**config.mk**
```make
export PLATFORM = ihp-sg13g2
export DESIGN_NAME = button_conditioner
export DESIGN_NICKNAME = d
export VERILOG_FILES = /design/src/rtl/button_conditioner.sv
export SDC_FILE = /design/constraint.sdc
export NUM_CORES = 1
export LEC_CHECK = 0
export ABC_AREA = 1
export BUFFER_PORTS_ARGS = -buffer_cell sg13g2_buf_4
export CAP_MARGIN = 20
export CORE_MARGIN = 30
export CORE_UTILIZATION = 64
export DETAILED_ROUTE_END_ITERATION = 12
export GPL_TIMING_DRIVEN = 0
export HOLD_SLACK_MARGIN = 0.15
export PLACE_DENSITY = 0.95
export SETUP_SLACK_MARGIN = 0.05
export SYNTH_ARGS = -nofsm -noshare
export SYNTH_HDL_FRONTEND = slang
export SYNTH_SLANG_ARGS = --single-unit
export TNS_END_PERCENT = 50
```
**constraint.sdc**
```tcl
create_clock -name clk -period 2.9 [get_ports clk]
set_clock_uncertainty 0.15 [all_clocks]
set_input_delay 0.29 -clock clk [delete_from_list [all_inputs] [get_ports clk]]
set_output_delay 0.29 -clock clk [all_outputs]
set_load 0.02 [all_outputs]
```
**src/rtl/button_conditioner.sv**
```systemverilog
// Two-button conditioner: per-button two-flop synchroniser, counter debounce and press strobe.
// Define HOLD_REPEAT_EN to add hold-to-repeat strobes after REPEAT_DELAY / REPEAT_PERIOD clocks.
module button_conditioner #(
  parameter int unsigned DEBOUNCE_CYCLES = 5_000_000,
  parameter int unsigned REPEAT_DELAY    = 50_000_000,
  parameter int unsigned REPEAT_PERIOD   = 25_000_000
) (
  input  logic clk,
  input  logic rst,
  input  logic btnS,
  input  logic btnR,
  output logic btnS_level,
  output logic btnR_level,
  output logic btnS_pulse,
  output logic btnR_pulse
);

  localparam int unsigned      CntW    = $clog2(DEBOUNCE_CYCLES + 1);
  localparam logic [CntW-1:0]  CntLast = CntW'(DEBOUNCE_CYCLES - 1);

`ifdef HOLD_REPEAT_EN
  localparam int unsigned      RptW       = $clog2(REPEAT_DELAY + 1);
  localparam logic [RptW-1:0]  DelayLast  = RptW'(REPEAT_DELAY - 1);
  localparam logic [RptW-1:0]  PeriodLast = RptW'(REPEAT_PERIOD - 1);
`else
  // Repeat timing has no effect in this build.
  localparam int unsigned      unused_repeat_cfg = REPEAT_DELAY ^ REPEAT_PERIOD;
`endif

  logic [1:0] raw;
  logic [1:0] level;
  logic [1:0] pulse;

  assign raw = {btnR, btnS};

  // Channel 0 is btnS, channel 1 is btnR; no state is shared between them.
  for (genvar ch = 0; ch < 2; ch = ch + 1) begin : g_chan
    logic            s1_q, s1_d;
    logic            s2_q, s2_d;
    logic            level_q, level_d;
    logic            pulse_q, pulse_d;
    logic [CntW-1:0] cnt_q, cnt_d;
    logic            press;

    always_comb begin
      s1_d    = raw[ch];
      s2_d    = s1_q;
      level_d = level_q;
      cnt_d   = '0;
      press   = 1'b0;
      if (s2_q != level_q) begin
        if (cnt_q == CntLast) begin
          level_d = ~level_q;
          press   = ~level_q;
        end else begin
          cnt_d = cnt_q + CntW'(1);
        end
      end
    end

`ifdef HOLD_REPEAT_EN
    logic [RptW-1:0] rpt_cnt_q, rpt_cnt_d;
    logic            rpt_periodic_q, rpt_periodic_d;
    logic            rpt_fire;

    // Restart on the press strobe; idle (and no repeat) whenever the level is or goes low.
    always_comb begin
      rpt_cnt_d      = rpt_cnt_q;
      rpt_periodic_d = rpt_periodic_q;
      rpt_fire       = 1'b0;
      if (press || !level_d) begin
        rpt_cnt_d      = '0;
        rpt_periodic_d = 1'b0;
      end else if (rpt_periodic_q ? (rpt_cnt_q == PeriodLast) : (rpt_cnt_q == DelayLast)) begin
        rpt_fire       = 1'b1;
        rpt_cnt_d      = '0;
        rpt_periodic_d = 1'b1;
      end else begin
        rpt_cnt_d = rpt_cnt_q + RptW'(1);
      end
    end

    always_ff @(posedge clk) begin
      if (rst) begin
        rpt_cnt_q      <= '0;
        rpt_periodic_q <= 1'b0;
      end else begin
        rpt_cnt_q      <= rpt_cnt_d;
        rpt_periodic_q <= rpt_periodic_d;
      end
    end

    assign pulse_d = press | rpt_fire;
`else
    assign pulse_d = press;
`endif

    always_ff @(posedge clk) begin
      if (rst) begin
        s1_q    <= 1'b0;
        s2_q    <= 1'b0;
        cnt_q   <= '0;
        level_q <= 1'b0;
        pulse_q <= 1'b0;
      end else begin
        s1_q    <= s1_d;
        s2_q    <= s2_d;
        cnt_q   <= cnt_d;
        level_q <= level_d;
        pulse_q <= pulse_d;
      end
    end

    assign level[ch] = level_q;
    assign pulse[ch] = pulse_q;
  end

  assign btnS_level = level[0];
  assign btnR_level = level[1];
  assign btnS_pulse = pulse[0];
  assign btnR_pulse = pulse[1];

endmodule

```
== Word level (Yosys, flattened, before mapping) ==
Index checks and enable logic that the tools add are counted.
W data, S select, Z words.
Operators by class
  add/subtract/negate cells: 2
  eq/ne operators: 4
  bitwise gates (word level): 6
  reduce and logical (&&, ||, !) cells: 6
Operators with widths (count)
  $add A23 B1 Y23 const B: 2
  $eq A23 B23 Y1 const B: 2
  $reduce_or A3 Y1: 4
  $not A1 Y1: 6
  $reduce_and A2 Y1: 2
  $ne A1 B1 Y1: 2
Word-level totals
  bits in registers: 54
  output and inout port bits: 4
  logic and storage cells: 28

== Depth between registers and ports, before layout ==
  depth in word-level cells: 3
  gate-level depth with buffers: 12
  gate-level depth less buffers: 12

== Worst setup path after synthesis ==
Ideal clock, no wire load.
  path kind: register to register
  start point: register g_chan[0].cnt_q[0]
  end point: register g_chan[0].cnt_q[21]
  library setup time: 0.118 ns
  arrival: 1.522 ns
  required time: 2.632 ns
  path slack: 1.110 ns
  cell stages (with the launch flop): 12
  buffers on the path: 0
  clock period less this slack: 1.790 ns
  cell sequence: dfrbpq_1 -> nand2_2 -> nor3_2 -> nand4_1 -> nor3_2 -> nand4_1 -> nor3_2 -> nand3_1 -> nor3_2 -> and2_1 -> nor2_1 -> nor2_2
On the way
  word-level cells in the longest chain between the ends: 2
  elaborated cells between the ends (all ways): 3
  those cells by class: add/sub (1); eq/ne (1); reduce/logical (1)
Ends and longest elaborated chain
  start, declared: RTL line 42  | logic [CntW-1:0] cnt_q, cnt_d;
  start signal, assigned: RTL line 108  | cnt_q <= cnt_d;
  branches (longest 2 deep; another with $add A23 B1 Y23)
Parallel ways; which one is timed is not known.
A chain may end at the register's enable or synchronous reset.

== Worst setup path in the final report ==
Ends and elaborated chain as after synthesis.

==> impl_metrics.py <==
metrics = {
    "status": {
        "outcome": "finished clean",
    },
    "critical_path": {
        "critPathArrivalTime_ns": 2.24,
        "path_max_fanout": 5,
        "end_kind": "flop",
        "r2r_end": "g_chan[0].cnt_q[21]",
        "critical_path.endpoint": "g_chan[0].cnt_q[21]",
        "r2r_slack_ns": 0.62,
        "startpoint_type": "flop",
        "startpoint": "g_chan[0].cnt_q[0]",
        "rr_worst_depth": 11,
        "critical_path_class": "flop to flop",
        "required_ns": 2.86,
        "timing.rr.start": "g_chan[0].cnt_q[0]",
    },
    "placement": {
        "port_buffers": 7,
        "dp_slack_ns": 0.6613,
        "dp_cells": 335,
        "gp_congestion": 0.4768,
        "dpl.hpwl_um": 5321,
    },
    "drt": {
        "vias": 2044,
        "drcViolationCount": 0,
        "wl_per_cell_um": 22.07,
        "ant_nets": 0,
        "viasPerCell": 5.790,
        "drtIter0Drc": 172,
        "firstDrtPassIters": 4,
        "wl_metal4_um": 620,
        "top_layer_used": "Metal5",
        "wl_um": 7789,
        "wl_metal3_um": 3022,
        "wl_metal2_um": 4125,
    },
    "timing": {
        "fmax_mhz": 438.5,
        "drv_slew": 0,
        "worst_slew_margin_rel_pct": 89.57,
        "setup_viol": 0,
        "whs_ns": 0.1677,
        "tns_ns": 0,
        "layout_min_cycle_time_ns": 2.281,
        "tightestPinTransition_ns": 0.2615,
        "post-route-period-util_pct": 78.64,
        "drv_fanout": 0,
        "rsz0062_at_grt": "no",
        "hold_viol": 0,
        "setup_ws_ns": 0.6195,
    },
    "grt": {
        "grt_usage_pct": 5.410,
        "grt_pass1_vias": 2018,
        "grt-ovfl-total": 0,
        "grt_start_max_net_pins": 9,
        "grt_pass1_wl_um": 12400,
        "antenna_found_initial": 0,
    },
    "final_layout": {
        "instances_no_fill": 353,
        "area_growth_pct": 17.40,
        "mostFrequentLayoutCells": "dfrbpq_1 (54), tiehi (54), nor2_1 (52)",
        "drive_gt1_share_pct": 8.215,
        "seq_area_mm2": 0.002645,
        "fill_cells": 251,
        "final_nets": 357,
        "diodes": 0,
        "multi_input_area_mm2": 0.001539,
    },
    "floorplan": {
        "nWellTaps": 0,
        "fp.dieH_um": 143.2,
        "rows": 21,
        "pin_count": 8,
        "die_w_um": 143.2,
        "initial_utilization_pct": 67.64,
        "die_area_mm2": 0.02051,
        "fp.coreArea_mm2": 0.006554,
    },
    "clocking": {
        "clk_latency_ns": 0.23,
        "numCtsBuffers": 9,
        "clkTransAtPathRegs_ns": 0.05,
        "cts_root_buf": "buf_4",
        "htree_levels": 3,
        "cts_tree": "built",
        "cts.sinks": 54,
        "cts_setup_buffers": 0,
        "cts_buffer_depth": 2,
    },
    "synth": {
        "postSynthCellCount": 271,
        "yosys.area.top_type_share_pct": 59.68,
        "ys_seq_area_share_pct": 59.68,
        "syn_avg_cell_area_um2": 16.36,
        "synth_area_mm2": 0.004433,
        "yosys_register_bits": 54,
        "yosys-top-cells-area": "dfrbpq_1 (60%), nor2_1 (8.5%), nor3_1 (8.2%)",
        "yosysTopAreaCell": "dfrbpq_1",
        "synth.yosys.warnings": 1,
        "ys_types": 20,
    },
    "pwr": {
        "clkPwrFrac_pct": 20.6,
        "irDropWorstVdd_v": 0.002307,
        "p_seq_share_pct": 77.4,
        "power.internal_uw": 1132,
        "p_sw_share_pct": 13.03,
        "power_density_mw_per_mm2": 250.2,
        "switchingPower_uw": 169.7,
        "p_leak_uw": 0.1120,
        "pwr-share-comb_pct": 2.0,
    },
    "flow_run": {
        "cap_violations": 0,
    },
    "hold_path": {
        "hold_path.class": "flop to flop",
    },
}
==> power groups by stage <==
stage          registers, µW  logic (µW)  clock network, µW
6_report                1010        26.4                268
3_5_place_dp            1020        17.9                  0
3_3_place_gp            1020        16.5                  0
5_1_grt                 1010        29.4                296
2_1_floorplan           1020        12.8                  0
4_1_cts                 1010        22.9                273
==> cell usage after synthesis <==
cell type / instances
and2_1: 5
and3_1: 1
buf_1: 4
dfrbpq_1: 54
inv_1: 39
nand2_1: 28
nand2_2: 3
nand2b_1: 2
nand3_1: 4
nand3b_1: 3
nand4_1: 7
nor2_1: 52
nor2_2: 2
nor2b_1: 10
nor3_1: 40
nor3_2: 8
nor4_1: 5
o21ai_1: 1
tiehi: 1
xor2_1: 2
==> metrics by stage <==
| step | cell area, µm² | utilization, % | total power (µW) |
|---|---|---|---|
| after detailed placement | 4948 | 75.50 | 1040 |
| after global routing | 5204 | 79.40 | 1332 |
| after CTS | 5204 | 79.40 | 1303 |
| after floorplan | 4817 | - | 1034 |
| after global placement | 4919 | 75.06 | 1038 |
| final | 5204 | 79.40 | 1302 |
==> cell type report <==
type                            instances  area share (%)
Multi-Input combinational cell        173           29.57
Clock buffer                            9           2.510
Sequential cell                        54           50.84
Clock inverter                          2          0.2092
Timing Repair Buffer                   18           4.707
Buffer                                  4          0.5579
Tie cell                               54           7.531
Inverter                               39           4.080
==> state kept, by name, summed over array words and instances, names as in the netlist <==
signal	count
btnR_level	1
btnS_level	1
g_chan.cnt_q	46
btnR_pulse	1
btnS_pulse	1
g_chan.s2_q	2
g_chan.s1_q	2
==> routing by layer <==
metal | vias up | global-route usage [%]
Metal1 | 1021 | -
Metal2 | 908 | 14.61
Metal5 | - | 0
Metal4 | 6 | 0.4051
Metal3 | 109 | 7.482
==> critical path, cell delays in order, from the launching register on <==
cell and delay, ns:
dfrbpq_1 0.21, nand2_2 0.07, nor3_2 0.13, nand4_1 0.26
nor3_2 0.20, nand4_1 0.26, nor3_2 0.20, nand3_1 0.25
nor3_2 0.21, and2_1 0.15, nor2_1 0.05, nor2_2 0.04
==> worst min path at each step <==
stage	startpoint	slack (ns)	end	cells past startpoint
4_1_cts	g_chan[1].cnt_q[19]	0.17	g_chan[1].cnt_q[19]	2
5_1_grt	g_chan[0].cnt_q[2]	0.19	g_chan[0].cnt_q[2]	2
3_5_place_dp	g_chan[1].s1_q	0.11	g_chan[1].s2_q	1
6_report	g_chan[1].cnt_q[19]	0.17	g_chan[1].cnt_q[19]	2
3_3_place_gp	g_chan[1].s1_q	0.1	g_chan[1].s2_q	1
2_1_floorplan	g_chan[0].s1_q	0.09	g_chan[0].s2_q	1
==> cells by family after synthesis <==
logic type | after synthesis | share of synthesized area (%)
AO/OA/AOI/OAI | 1 | 0.2047
flip-flops | 54 | 59.68
buffers and inverters | 43 | 5.444
other | 1 | 0.1637
XOR/XNOR | 2 | 0.6549
AND/OR/NAND/NOR | 170 | 33.85
==> repair_timing <==
| action | in CTS | in global routing |
|---|---|---|
| hold buffers | 7 | 0 |
| endpoints found under the hold margin | 6 | 0 |
| gates resized for setup | 0 | 0 |
Power figures use the tool's default switching activity.
